**config.mk**
```make
export PLATFORM = ihp-sg13g2
export DESIGN_NAME = mem_port_arbiter
export DESIGN_NICKNAME = d
export VERILOG_FILES = /design/src/rtl/mem_port_arbiter.sv
export SDC_FILE = /design/constraint.sdc
export NUM_CORES = 1
export LEC_CHECK = 0
export BUFFER_PORTS_ARGS = -buffer_cell sg13g2_buf_2
export CORE_ASPECT_RATIO = 1.5
export CORE_UTILIZATION = 50
export DETAILED_ROUTE_END_ITERATION = 8
export PLACE_DENSITY = 0.78
export SLEW_MARGIN = 25
export SYNTH_ARGS = -nofsm -noshare
export SYNTH_HDL_FRONTEND = slang
export SYNTH_SLANG_ARGS = --single-unit
```
**constraint.sdc**
```tcl
create_clock -name clk -period 1.2 [get_ports clk]
set_input_delay 0.18 -clock clk [delete_from_list [all_inputs] [get_ports clk]]
set_output_delay 0.18 -clock clk [all_outputs]
set_load 0.02 [all_outputs]
```
**src/rtl/mem_port_arbiter.sv**
```systemverilog
// mem_port_arbiter
//   Connects the core's two 16-bit memory ports (a = instruction fetch,
//   b = data load/store) to one wide-line physical memory. Requests are
//   arbitrated in IDLE with alternating priority, each line is split into
//   16-bit words, and sub-line writes are done as read-modify-write.
//
// Ports
//   clk, rst_n                      clock, asynchronous active-low reset
//   mem_read_x / mem_write_x        port x request (write wins if both set)
//   mem_byte_enable_x               port x byte mask, bit0 = low byte
//   mem_address_x / mem_wdata_x     port x byte address (bit0 ignored) / data
//   mem_resp_x / mem_rdata_x        one-cycle completion pulse / read data
//   pmem_read / pmem_write          physical requests, held until pmem_resp
//   pmem_address / pmem_wdata       line-aligned address / line write data
//   pmem_resp / pmem_rdata          physical completion pulse / line data
//
// Build option
//   MEM_ARB_LINE_BUF_EN  adds a one-line read buffer; a read whose line tag
//                        matches a valid buffer entry completes without any
//                        physical access.

module mem_port_arbiter #(
  parameter int unsigned LINE_BITS = 128,
  parameter int unsigned ADDR_BITS = 16
) (
  input  logic                 clk,
  input  logic                 rst_n,
  input  logic                 mem_read_a,
  input  logic                 mem_write_a,
  input  logic [1:0]           mem_byte_enable_a,
  input  logic [ADDR_BITS-1:0] mem_address_a,
  input  logic [15:0]          mem_wdata_a,
  output logic                 mem_resp_a,
  output logic [15:0]          mem_rdata_a,
  input  logic                 mem_read_b,
  input  logic                 mem_write_b,
  input  logic [1:0]           mem_byte_enable_b,
  input  logic [ADDR_BITS-1:0] mem_address_b,
  input  logic [15:0]          mem_wdata_b,
  output logic                 mem_resp_b,
  output logic [15:0]          mem_rdata_b,
  output logic                 pmem_read,
  output logic                 pmem_write,
  output logic [ADDR_BITS-1:0] pmem_address,
  output logic [LINE_BITS-1:0] pmem_wdata,
  input  logic                 pmem_resp,
  input  logic [LINE_BITS-1:0] pmem_rdata
);

  localparam int unsigned OFF  = $clog2(LINE_BITS / 8);
  localparam int unsigned WIDX = OFF - 1;
  localparam int unsigned TAGW = ADDR_BITS - OFF;

  typedef enum logic [2:0] {IDLE, FETCH, MERGE, STORE, RESP} state_t;

  state_t                 state;
  logic                   last_b;
  logic                   gnt_b_q;
  logic                   wr_q;
  logic [1:0]             mask_q;
  logic [ADDR_BITS-1:1]   addr_q;
  logic [15:0]            wdata_q;
  logic [LINE_BITS-1:0]   line_q;

  logic                   req_a;
  logic                   req_b;
  logic                   pick_b;
  logic                   sel_wr;
  logic [1:0]             sel_mask;
  logic [ADDR_BITS-1:1]   sel_addr;
  logic [15:0]            sel_wdata;
  logic [TAGW-1:0]        sel_tag;
  logic [WIDX-1:0]        q_widx;
  logic [LINE_BITS-1:0]   merged;
  logic [15:0]            fetch_word;
  logic                   hit;
  logic [15:0]            hit_word;

  // Byte address bit 0 carries no information for 16-bit words.
  logic addr_lsb_unused;
  assign addr_lsb_unused = mem_address_a[0] ^ mem_address_b[0];

  assign req_a = mem_read_a | mem_write_a;
  assign req_b = mem_read_b | mem_write_b;
  // last_b=0 means a was granted last, so b wins a tie.
  assign pick_b = req_b & (~req_a | ~last_b);

  assign sel_wr    = pick_b ? mem_write_b : mem_write_a;
  assign sel_mask  = pick_b ? mem_byte_enable_b : mem_byte_enable_a;
  assign sel_addr  = pick_b ? mem_address_b[ADDR_BITS-1:1] : mem_address_a[ADDR_BITS-1:1];
  assign sel_wdata = pick_b ? mem_wdata_b : mem_wdata_a;
  assign sel_tag   = sel_addr[ADDR_BITS-1:OFF];

  assign q_widx     = addr_q[OFF-1:1];
  assign fetch_word = pmem_rdata[{q_widx, 4'b0000} +: 16];

  always_comb begin
    merged = line_q;
    if (mask_q[0]) merged[{q_widx, 4'b0000} +: 8] = wdata_q[7:0];
    if (mask_q[1]) merged[{q_widx, 4'b1000} +: 8] = wdata_q[15:8];
  end

`ifdef MEM_ARB_LINE_BUF_EN
  logic                 buf_valid;
  logic [TAGW-1:0]      buf_tag;
  logic [LINE_BITS-1:0] buf_data;
  logic [WIDX-1:0]      sel_widx;

  assign sel_widx = sel_addr[OFF-1:1];
  assign hit      = buf_valid && (buf_tag == sel_tag);
  assign hit_word = buf_data[{sel_widx, 4'b0000} +: 16];

  // Buffer tracks the last line seen on the physical side; line_q holds
  // the merged line throughout STORE.
  always_ff @(posedge clk or negedge rst_n) begin
    if (!rst_n) begin
      buf_valid <= 1'b0;
      buf_tag   <= '0;
      buf_data  <= '0;
    end else if (state == FETCH && pmem_resp) begin
      buf_valid <= 1'b1;
      buf_tag   <= addr_q[ADDR_BITS-1:OFF];
      buf_data  <= pmem_rdata;
    end else if (state == STORE && pmem_resp) begin
      buf_valid <= 1'b1;
      buf_tag   <= addr_q[ADDR_BITS-1:OFF];
      buf_data  <= line_q;
    end
  end
`else
  assign hit      = 1'b0;
  assign hit_word = '0;
`endif

  always_ff @(posedge clk or negedge rst_n) begin
    if (!rst_n) begin
      state        <= IDLE;
      last_b       <= 1'b0;
      gnt_b_q      <= 1'b0;
      wr_q         <= 1'b0;
      mask_q       <= '0;
      addr_q       <= '0;
      wdata_q      <= '0;
      line_q       <= '0;
      mem_resp_a   <= 1'b0;
      mem_resp_b   <= 1'b0;
      mem_rdata_a  <= '0;
      mem_rdata_b  <= '0;
      pmem_read    <= 1'b0;
      pmem_write   <= 1'b0;
      pmem_address <= '0;
      pmem_wdata   <= '0;
    end else begin
      case (state)
        IDLE: begin
          if (req_a || req_b) begin
            gnt_b_q      <= pick_b;
            last_b       <= pick_b;
            wr_q         <= sel_wr;
            mask_q       <= sel_mask;
            addr_q       <= sel_addr;
            wdata_q      <= sel_wdata;
            pmem_address <= {sel_tag, {OFF{1'b0}}};
            if ((sel_wr && sel_mask == 2'b00) || (!sel_wr && hit)) begin
              state <= RESP;
              if (pick_b) begin
                mem_resp_b  <= 1'b1;
                mem_rdata_b <= sel_wr ? 16'h0000 : hit_word;
              end else begin
                mem_resp_a  <= 1'b1;
                mem_rdata_a <= sel_wr ? 16'h0000 : hit_word;
              end
            end else begin
              state     <= FETCH;
              pmem_read <= 1'b1;
            end
          end
        end
        FETCH: begin
          if (pmem_resp) begin
            pmem_read <= 1'b0;
            line_q    <= pmem_rdata;
            if (wr_q) begin
              state <= MERGE;
            end else begin
              state <= RESP;
              if (gnt_b_q) begin
                mem_resp_b  <= 1'b1;
                mem_rdata_b <= fetch_word;
              end else begin
                mem_resp_a  <= 1'b1;
                mem_rdata_a <= fetch_word;
              end
            end
          end
        end
        MERGE: begin
          line_q     <= merged;
          pmem_wdata <= merged;
          pmem_write <= 1'b1;
          state      <= STORE;
        end
        STORE: begin
          if (pmem_resp) begin
            pmem_write <= 1'b0;
            state      <= RESP;
            if (gnt_b_q) mem_resp_b <= 1'b1;
            else         mem_resp_a <= 1'b1;
          end
        end
        RESP: begin
          mem_resp_a  <= 1'b0;
          mem_resp_b  <= 1'b0;
          mem_rdata_a <= '0;
          mem_rdata_b <= '0;
          state       <= IDLE;
        end
        default: state <= IDLE;
      endcase
    end
  end

endmodule

```
==> summary.md, run 1 <==
| Metric | Value |
|---|---|
| Gr usage total | `0.139` |
| Synthesis-stage register bit count | `330` |
| Max-fanout violation count | `0` |
| Most frequent CP cell | `o21ai_1` |
| Post-Synthesis Cells | `1725` |
| Fin Setup TNS | `-991 ps` |
| Via Count | `16.1k` |
| Total power | `roughly 55 mW` |
| IO Pins | `383` |
| Most common cell after layout, fill and taps aside | `buf_2` |
| Starting Density | `0.507` |
| Yosys warnings | `1` |
| CTS H-tree lvls | `3` |
| Fin. Hold Viols | `0` |
| CP max stage cell | `a221oi_1` |
| Yosys top cell by area | `dfrbpq_1` |
| PwrDens | `1390 nW/um2` |
| Status | `finished with violations` |
| Vias in the first global route | `around 16k` |
| Fillers | `2727` |
| VDD IR-drop max | `23.9 mV` |
| Largest net degree at the start of global routing | `9` |
| Grt ovf | `0` |
| Failing checks | `setup timing` |
| Top cell type's share of synthesized area | `0.533` |
| CTS Hold Bufs | `0` |
| Clock-pin slew on the worst setup and hold paths | `approximately 30 ps` |
| Rows | `79` |
| Slew Limit Fails | `0` |
| Sequential-to-total area share from yosys stat | `0.533` |
| WP buf/inv | `2` |
| Worst slew margin | `0.887` |
| Critical path's top delay family | `compound AO/OA/AOI/OAI gates` |
| Data arrival, critical path | `approximately 1400 ps` |
| Die Y | `337 um` |
| CTS tree | `done` |
| Tap cells | `0` |
| RD Place Congestion | `0.621` |
| Worst Setup Slack, final | `-50.0 ps` |
| Die X | `236 um` |
| I/O Buffers | `around 380` |
| Root buffer cell | `buf_16` |
| Worst Max-Slew Pin Slew | `~280 ps` |
| Setup CP Type | `reg -> reg` |
| Vias per cell | `6.80` |
| Number of setup violations in the final report | `45` |
| Initial antenna violation count | `0` |
| Final ANT Viol Nets | `0` |
| Post-route minimum period | `1250 ps` |
| Min-delay worst type | `in -> reg` |
| Netlist cell types | `28` |
| First-pass GRT wire length | `123000 um` |
| DRC violations left | `0` |
| RSZ-0062 raised after global routing | `true` |
| Worst setup SP type | `flop` |
| Number of max-cap violations | `0` |
| CP required | `1360 ps` |
| Clock latency on the worst-skew pair | `about 280 ps` |
| Largest cells by area after synthesis | `dfrbpq_1, o21ai_1, nand2_1` |
| Fin nets | `2560` |
| CP Cell Sequence | `o21ai_1 > a21o_1 > a221oi_1 > o21ai_1 > buf_2 > buf_4 > mux2_1` |
| Final Cycle Share | `1.04` |
| Post-DP HPWL | `69100 um` |
| Netlist Area Pre-Place | `30400 um2` |
| Post-DR wirelength/cell | `37.0 um` |
| DR iter-0 viols | `between 1.5k and 2k` |
| Post-Place Worst Slack | `-288 ps` |
| Post-Syn Area per Cell | `17.6 um2` |
| Die footprint | `between 70000 and 80000 um2` |
| Most frequent cells in the layout | `buf_2, dfrbpq_1, o21ai_1` |
| Critical path fanouts, max | `7` |
| LEAKAGE | `1620 nW` |
| Area grow syn2layout | `31.2%` |
| Critical Path Max Stage Delay | `210 ps` |
| Clock skew | `10.6 ps` |
| Clock sinks | `330` |
| Antenna Cells | `0` |
| Share of cells above drive strength 1 | `0.324` |
| FMAX | `0.800 GHz` |
| Placeable core area | `59900 um2` |
| CTS max path bufs | `3` |
| CTS buffer count | `51` |
| Crit end category | `flop` |
| Drt first pass iters | `5` |
| DRT Wirelength | `87400 um` |
## sequential cells by signal, summed over array words and instances, names as in the netlist
name          cells
addr_q            3
gnt_b_q           1
line_q          128
mask_q            2
mem_rdata_a      16
mem_rdata_b      16
mem_resp_a        1
mem_resp_b        1
pmem_address     12
pmem_read         1
pmem_wdata      128
pmem_write        1
state             3
wdata_q          16
wr_q              1
## worst reg2reg max path, stage delays in order, from the launching register on
cell and delay, ps:
dfrbpq_2 190, o21ai_1 90, a21o_1 160, a221oi_1 210, o21ai_1 110, buf_2 120
buf_4 110, mux2_1 140
## power breakdown
part / internal [mW] / total, mW / switching, mW
clock network: 7.02 / 10.4 / 3.36
logic: 9.89 / 21.5 / 11.6
registers: 21.7 / 23.6 / 1.86
## layout make-up
cell class              count  area, um2  share of cell area
tie cells                   4       29.0            0.000729
repair buffers            768       8210               0.206
clock buffers              58       2630              0.0661
multi-input cells        1198      12800               0.320
flip-flops and latches    330      16200               0.406
inverters                   4       21.8            0.000547
## cells in the mapped netlist
cell / count
and3_1: 2
nand2b_1: 29
nand2_1: 281
buf_16: 2
nor2_2: 6
mux2_1: 99
nor2b_1: 101
nor2_1: 17
buf_4: 4
nand3b_1: 2
nor3_1: 4
dfrbpq_1: 330
o21ai_1: 283
a21oi_2: 1
or3_1: 1
inv_1: 4
a21o_1: 4
or2_1: 6
mux4_1: 32
buf_8: 4
a221oi_1: 2
and2_1: 44
nand3_1: 4
buf_1: 103
tielo: 1
a21oi_1: 150
buf_2: 79
a22oi_1: 130
## path summary, 6_finish.rpt
kind                       depth (start not counted)                  startpoint  slack, ps                          to
setup / recovery                                   7         gnt_b_q$_DFFE_PN0P_        -50  mem_rdata_b[1]$_DFFE_PN0P_
hold / removal                                     3              pmem_rdata[18]        140      line_q[18]$_DFFE_PN0P_
setup reg to reg                                   7         gnt_b_q$_DFFE_PN0P_        -50  mem_rdata_b[1]$_DFFE_PN0P_
hold reg to reg                                    2  pmem_wdata[93]$_DFFE_PN0P_        280  pmem_wdata[93]$_DFFE_PN0P_
max in group asynchronous                          3                       rst_n        500      line_q[77]$_DFFE_PN0P_
min in group asynchronous                          1                       rst_n        160     line_q[115]$_DFFE_PN0P_
## routing by layer
| layer | wire length (um) | up-vias | track usage |
|---|---|---|---|
| Metal1 | - | 7604 | - |
| Metal2 | 40600 | 7488 | 0.333 |
| Metal3 | 38500 | 939 | 0.219 |
| Metal4 | 8190 | 31 | 0.0147 |
| Metal5 | 166 | - | 0 |
## cell families after synthesis
logic type	after synthesis	synth area share
AO/OA/AOI/OAI	570	0.179
buffers and inverters	196	0.0570
flip-flops	330	0.533
multiplexers	131	0.0994
other	1	0.000239
AND/OR/NAND/NOR	497	0.132
## repair_timing
action                     4_1_cts  5_1_grt
resized for setup               46      168
cloned                           0        0
setup endpoints to repair      170      281
pin swaps                        9       95
setup buffers                    9       22
## metrics by stage
| step | cells | utilization | area (um2) | hold WS, ps |
|---|---|---|---|---|
| after floorplan | 1728 | - | 30400 | 260 |
| after global placement | 2274 | 0.599 | 35900 | 270 |
| after detailed placement | 2277 | 0.599 | 35900 | 274 |
| after CTS | 2343 | 0.647 | 38800 | 93.5 |
| after global routing | 2362 | 0.665 | 39800 | 107 |
| final | 2362 | 0.665 | 39800 | 139 |
No activity file was read; power rests on OpenSTA's default activity.
==> inputs of run 2 (changes only) <==
--- a/config.mk
+++ b/config.mk
@@ -10,2 +10,3 @@
 export CORE_UTILIZATION = 50
+export CTS_BUF_LIST = sg13g2_buf_4 sg13g2_buf_8 sg13g2_buf_16
 export DETAILED_ROUTE_END_ITERATION = 8
==> constraint.sdc (replaced) <==
create_clock -name clk -period 1.2 [get_ports clk]
set_input_delay 0.12 -clock clk [delete_from_list [all_inputs] [get_ports clk]]
set_output_delay 0.12 -clock clk [all_outputs]
set_load 0.02 [all_outputs]
==> run 2 against run 1 <==
  * The flow still finishes with violations (setup timing)
  * Total power barely moved
  * First-iteration DRC count decreased by 11%
  * Die area stayed put
  * Sequential share of layout area is 0.19 points higher
  * Design area down 0.46%
  * Combinational power about the same
  * Count of clock-buffer cells in the layout unchanged
  * Core utilization is 0.31 points lower
  * Global-route usage grew 0.17 points
  * Clock skew decreased by 4.0 ps
  * Routed wire length is 1.2% higher
  * Maximum frequency fell by 2.6%
  * Largest power group unchanged
==> summary.md, run 2 (same netlist as run 1, synthesis figures left out) <==
| Metric | Value |
|---|---|
| Status | `finished with violations` |
| Failing checks | `setup timing` |
| Tap cells | `0 (unchanged)` |
| CTS max path bufs | `3 (unchanged)` |
| Drt first pass iters | `5 (unchanged)` |
| Worst reg2reg startpoint | `gnt_b_q$_DFFE_PN0P_` |
| PwrDens | `1400 nW/um2 (+0.43%)` |
| DR iter-0 viols | `1345 (-11%)` |
| Min-delay worst type | `in -> reg` |
| Fin. Hold Viols | `0 (unchanged)` |
| Most common cell after layout, fill and taps aside | `buf_2` |
| Fillers | `2746 (+0.70%)` |
| Grt ovf | `0 (unchanged)` |
| Worst setup SP type | `flop` |
| DRT Wirelength | `88500 um (+1.2%)` |
| Critical path fanouts, max | `7 (unchanged)` |
| CP required | `1350 ps (about the same)` |
| CP Cell Sequence | `o21ai_1 > nand3_1 > a221oi_1 > buf_2 > o21ai_1 > buf_8 > buf_8 > mux2_1` |
| Worst slew margin | `0.879 (-0.00858)` |
| Root buffer cell | `buf_16` |
| Post-DR wirelength/cell | `37.4 um (+1.1%)` |
| RD Place Congestion | `0.635 (+2.3%)` |
| DRC violations left | `0 (unchanged)` |
| Clock latency on the worst-skew pair | `280 ps (about the same)` |
| IO Pins | `383 (unchanged)` |
| CTS Hold Bufs | `0 (unchanged)` |
| Clock skew | `6.58 ps (-4.04 ps)` |
| Critical Path Max Stage Delay | `190 ps (-20 ps)` |
| Number of setup violations in the final report | `33 (-27%)` |
| Via Count | `16.1k (+0.32%)` |
| Reg-to-Reg End | `mem_rdata_a[11]$_DFFE_PN0P_` |
| Clock-pin slew on the worst setup and hold paths | `20 ps (about the same)` |
| Vias in the first global route | `15.9k (+1.8%)` |
| First-pass GRT wire length | `125000 um (+1.5%)` |
| Critical path's top delay family | `buffers and inverters` |
| I/O Buffers | `376 (unchanged)` |
| Antenna Cells | `0 (unchanged)` |
| FF-to-FF path depth | `8 (+1)` |
| Most frequent cells in the layout | `buf_2, dfrbpq_1, o21ai_1` |
| Area grow syn2layout | `30.6%` |
| Post-DP HPWL | `69400 um (+0.34%)` |
| CTS buffer count | `51 (unchanged)` |
| Final Cycle Share | `1.07 (+0.0279)` |
| Rows | `79 (unchanged)` |
| Gr usage total | `0.140 (+0.00174)` |
| Placeable core area | `59900 um2 (unchanged)` |
| Largest net degree at the start of global routing | `9 (unchanged)` |
| Die footprint | `79500 um2 (unchanged)` |
| CP max stage cell | `dfrbpq_2` |
| Worst Setup Slack, final | `-83.4 ps (-33.4 ps)` |
| Max-fanout violation count | `0 (unchanged)` |
| Final ANT Viol Nets | `0 (unchanged)` |
| Fin nets | `2563 (+0.12%)` |
| Number of max-cap violations | `0 (unchanged)` |
| Initial antenna violation count | `0 (unchanged)` |
| Die Y | `337 um (unchanged)` |
| Dpl cells | `2274 (-0.13%)` |
| Largest regs | `line_q: 128 flops, pmem_wdata: 128 flops` |
| WP buf/inv | `3 (+1)` |
| Finished Layout Cells | `2365 (+0.13%)` |
| Hold path depth | `2 (-1)` |
| Fin Setup TNS | `-1860 ps (-873 ps)` |
| Worst Max-Slew Pin Slew | `304 ps (+21.5 ps)` |
| Post-Place Worst Slack | `-121 ps (+167 ps)` |
| Setup CP Type | `reg -> reg` |
| Hold EP | `state[0]$_DFFE_PN0P_` |
| Starting Density | `0.507 (unchanged)` |
| Die X | `236 um (unchanged)` |
| Slew Limit Fails | `0 (unchanged)` |
| Share of cells above drive strength 1 | `0.314 (-0.0101)` |
| RSZ-0062 raised after global routing | `true` |
| Vias per cell | `6.81 (+0.19%)` |
| Min-delay src | `pmem_resp` |
| LEAKAGE | `1630 nW (+0.33%)` |
| Data arrival, critical path | `1440 ps (+30 ps)` |
| FMAX | `0.779 GHz (-2.6%)` |
| Clock sinks | `330 (unchanged)` |
| VDD IR-drop max | `19.9 mV (-17%)` |
| R2R Setup Slk | `-80 ps (-30 ps)` |
| CTS H-tree lvls | `3 (unchanged)` |
| CTS tree | `done` |
| Post-route minimum period | `1280 ps (+33.4 ps)` |
| Crit end category | `flop` |
-- run 2: cell count changes in the layout (fill, tap and decap cells not counted), sizes merged --
cell,change
buf,+3
-- run 2: final cells by class --
type	count	area, um2	area share
clock buffers	58	2630	0.0664
inverters	4	21.8	0.000549
multi-input cells	1198	12700	0.321
flip-flops and latches	330	16200	0.408
tie cells	4	29.0	0.000732
repair buffers	771	8060	0.203
-- run 2: worst max-delay path by stage --
stage | start | end | slack, ps | depth (start not counted)
final | gnt_b_q$_DFFE_PN0P_ | mem_rdata_a[11]$_DFFE_PN0P_ | -80 | 8
after CTS | gnt_b_q$_DFFE_PN0P_ | mem_rdata_a[11]$_DFFE_PN0P_ | -30 | 8
after detailed placement | mem_read_a | mem_rdata_a[8]$_DFFE_PN0P_ | -120 | 9
after global routing | gnt_b_q$_DFFE_PN0P_ | mem_rdata_a[2]$_DFFE_PN0P_ | -140 | 8
after floorplan | gnt_b_q$_DFFE_PN0P_ | mem_rdata_a[10]$_DFFE_PN0P_ | -50 | 10
after global placement | mem_read_a | mem_rdata_a[11]$_DFFE_PN0P_ | -70 | 9
-- run 2: report_power, final --
part	internal, mW	switching [mW]
logic	9.82	11.5
registers	21.7	1.96
clock network	7.02	3.41
total	38.6	16.9
-- run 2: stage by stage --
step           power [mW]  instance area, um2  hold WS (ps)   util
3_5_place_dp         43.3               35900           274  0.600
5_1_grt              57.7               39600          49.9  0.662
3_3_place_gp         42.7               35900           271  0.600
2_1_floorplan        35.2               30400           217      -
6_report             55.5               39600          77.3  0.662
4_1_cts              54.2               38800          42.7  0.648
-- run 2: worst register-to-register path, stage by stage, from the launching register on --
cell      delay [ps]
dfrbpq_2         190
o21ai_1           80
nand3_1          170
a221oi_1         160
buf_2            130
o21ai_1           90
buf_8            120
buf_8             80
mux2_1           130
-- run 2: per-layer routing --
metal	vias to the layer above	wire length [um]	track usage
Metal1	7614	-	-
Metal2	7480	39700	0.324
Metal3	989	38700	0.220
Metal5	-	200	0
Metal4	30	9890	0.0298
-- run 2: what timing repair did --
action                                  CTS  global route
cloned                                    0             0
setup buffers                            15            21
resized for setup                        38           132
pin swaps                                 8            47
endpoints found under the setup margin  222           314
==> inputs of run 3 (changes only) <==
Settings changed: CORE_UTILIZATION 50 to 56, PLACE_DENSITY 0.78 to 0.83.
Clock period 1.2 ns to 1.54 ns, I/O delays scaled along.
==> run 3 against run 2 <==
  * The run now ends clean
  * Global-route usage grew 0.93 points
  * Count of clock-buffer cells in the layout is the same
  * Total power down 26%
  * Clock skew rose by 1.4 ps
  * Largest power group unchanged
==> summary.md, run 3 (same netlist as run 1, synthesis figures left out) <==
| Metric | Value |
|---|---|
| Status | `finished clean` |
| Hold_ws | `99.4 ps (+22.1 ps)` |
| Rows | `75 (-5.1%)` |
| Most frequent CP cell | `buf_1` |
| CTS Hold Bufs | `0 (unchanged)` |
| Largest net degree at the start of global routing | `9 (unchanged)` |
| Min-delay worst type | `in -> reg` |
| Finished Layout Cells | `2280 (-3.6%)` |
| PwrDens | `1100 nW/um2 (-21%)` |
| Grt ovf | `0 (unchanged)` |
| Largest regs | `line_q: 128 flops, pmem_wdata: 128 flops` |
| Die Y | `320 um (-4.9%)` |
| Antenna Cells | `0 (unchanged)` |
| CP Cell Sequence | `buf_1 > nand3b_1 > a21o_1 > buf_1 > buf_1 > o21ai_1` |
| Starting Density | `0.565 (+0.0581)` |
| DRC violations left | `0 (unchanged)` |
| CTS H-tree lvls | `3 (unchanged)` |
| Most common cell after layout, fill and taps aside | `buf_2` |
| Clock latency on the worst-skew pair | `280 ps (about the same)` |
| Die X | `225 um (-4.7%)` |
| FMAX | `0.661 GHz (-15%)` |
| Clock-pin slew on the worst setup and hold paths | `30 ps (about the same)` |
| IO Pins | `383 (unchanged)` |
| Drt first pass iters | `5 (unchanged)` |
| CP required | `1680 ps (+330 ps)` |
| First-pass GRT wire length | `121000 um (-3.0%)` |
| Via Count | `15.9k (-1.2%)` |
| Crit end category | `flop` |
| Dpl cells | `2217 (-2.5%)` |
| CTS max path bufs | `3 (unchanged)` |
| Worst Setup Slack, final | `27.1 ps (+111 ps)` |
| Die footprint | `72100 um2 (-9.4%)` |
| Placeable core area | `53800 um2 (-10%)` |
| Max-fanout violation count | `0 (unchanged)` |
| Critical Path Max Stage Delay | `290 ps (+100 ps)` |
| Clock skew | `8.03 ps (+1.45 ps)` |
| CP max stage cell | `a21o_1` |
| Tap cells | `0 (unchanged)` |
| LEAKAGE | `1330 nW (-18%)` |
| Setup CP Type | `reg -> reg` |
| Slew Limit Fails | `0 (unchanged)` |
| Most frequent cells in the layout | `buf_2, dfrbpq_1, o21ai_1` |
| Area grow syn2layout | `23.3%` |
| Gr usage total | `0.150 (+0.00926)` |
| Worst Max-Slew Pin Slew | `396 ps (+91.8 ps)` |
| Total power | `41.1 mW (-26%)` |
| DP Area | `34700 um2 (-3.4%)` |
| Post-DP HPWL | `66900 um (-3.5%)` |
| Vias per cell | `6.98 (+2.5%)` |
| Post-Place Worst Slack | `-46.2 ps (+75.0 ps)` |
| Number of max-cap violations | `0 (unchanged)` |
| Final ANT Viol Nets | `0 (unchanged)` |
| RD Place Congestion | `0.644 (+1.4%)` |
| I/O Buffers | `376 (unchanged)` |
| Root buffer cell | `buf_16` |
| CTS tree | `done` |
| Final Cycle Share | `0.982 (-0.0871)` |
| DR iter-0 viols | `1506 (+12%)` |
| CTS buffer count | `51 (unchanged)` |
| Clock sinks | `330 (unchanged)` |
| DRT Wirelength | `84800 um (-4.2%)` |
| Critical path fanouts, max | `8 (+1)` |
| Fin. Hold Viols | `0 (unchanged)` |
| Post-DR wirelength/cell | `37.2 um (-0.65%)` |
| VDD IR-drop max | `19.9 mV (about the same)` |
| Final instance area | `37400 um2 (-5.6%)` |
| Fin nets | `2478 (-3.3%)` |
| Worst slew margin | `0.842 (-0.0366)` |
| Post-route minimum period | `1510 ps (+229 ps)` |
| Initial antenna violation count | `0 (unchanged)` |
| Share of cells above drive strength 1 | `0.226 (-0.0879)` |
| Vias in the first global route | `15.4k (-2.8%)` |
| Data arrival, critical path | `1650 ps (+210 ps)` |
| Core Util, Final | `0.696 (+0.0347)` |
| Number of setup violations in the final report | `0 (-100%)` |
| Worst setup SP type | `flop` |
| Fin Setup TNS | `0 ps (+1860 ps)` |
[run 3: cell count changes in the layout (fill, tap and decap cells not counted), moves of 6 or more]
| cell | delta |
|---|---|
| and2_1 | +10 |
| and2_2 | -10 |
| buf_1 | +65 |
| buf_16 | -6 |
| buf_2 | -50 |
| buf_4 | -58 |
| buf_8 | -36 |
| nand2_1 | +42 |
| nand2_2 | -42 |
| nor2_1 | +12 |
| nor2_2 | -12 |
[run 3: critical path, delay by kind of cell (launching register included)]
kind / cells / cell delay [ps]
buf+inv: 3 / 620
compound gates: 2 / 410
flops: 1 / 220
simple gates: 1 / 130
[run 3: what timing repair did]
| item | 4_1_cts | 5_1_grt |
|---|---|---|
| endpoints found under the setup margin | 29 | 44 |
| pin swaps | 0 | 2 |
| endpoints found under the hold margin | 0 | 0 |
| resized for setup | 6 | 5 |
| setup buffers | 0 | 5 |
[run 3: area by class of cell]
class	instances	area, um2
clock buffer	58	2630
timing repair buffer	686	6110
tie	4	29.0
sequential	330	16200
fill	2371	16300
inverter	4	21.8
multi-input combinational	1198	12500
[run 3: power breakdown]
part / internal (mW) / total, mW / switching (mW)
sequential: 16.9 / 18.4 / 1.44
clock: 5.47 / 8.07 / 2.60
combinational: 6.11 / 14.7 / 8.60
[run 3: final timing paths]
check | depth (start not counted) | endpoint | startpoint | slack (ps)
worst max-delay path | 6 | line_q[87]$_DFFE_PN0P_ | state[1]$_DFFE_PN0P_ | 30
worst min register to register | 2 | pmem_wdata[52]$_DFFE_PN0P_ | pmem_wdata[52]$_DFFE_PN0P_ | 280
max in group asynchronous | 4 | line_q[99]$_DFFE_PN0P_ | rst_n | 770
worst min-delay path | 2 | state[0]$_DFFE_PN0P_ | pmem_resp | 100
worst max register to register | 6 | line_q[87]$_DFFE_PN0P_ | state[1]$_DFFE_PN0P_ | 30
min in group asynchronous | 1 | pmem_wdata[100]$_DFFE_PN0P_ | rst_n | 220
[run 3: per-layer routing]
metal,up-vias,wire length (um),GRT usage
Metal1,7437,-,-
Metal2,7402,37600,0.353
Metal3,1002,36400,0.227
Metal4,76,10200,0.0338
Metal5,-,586,0.00168
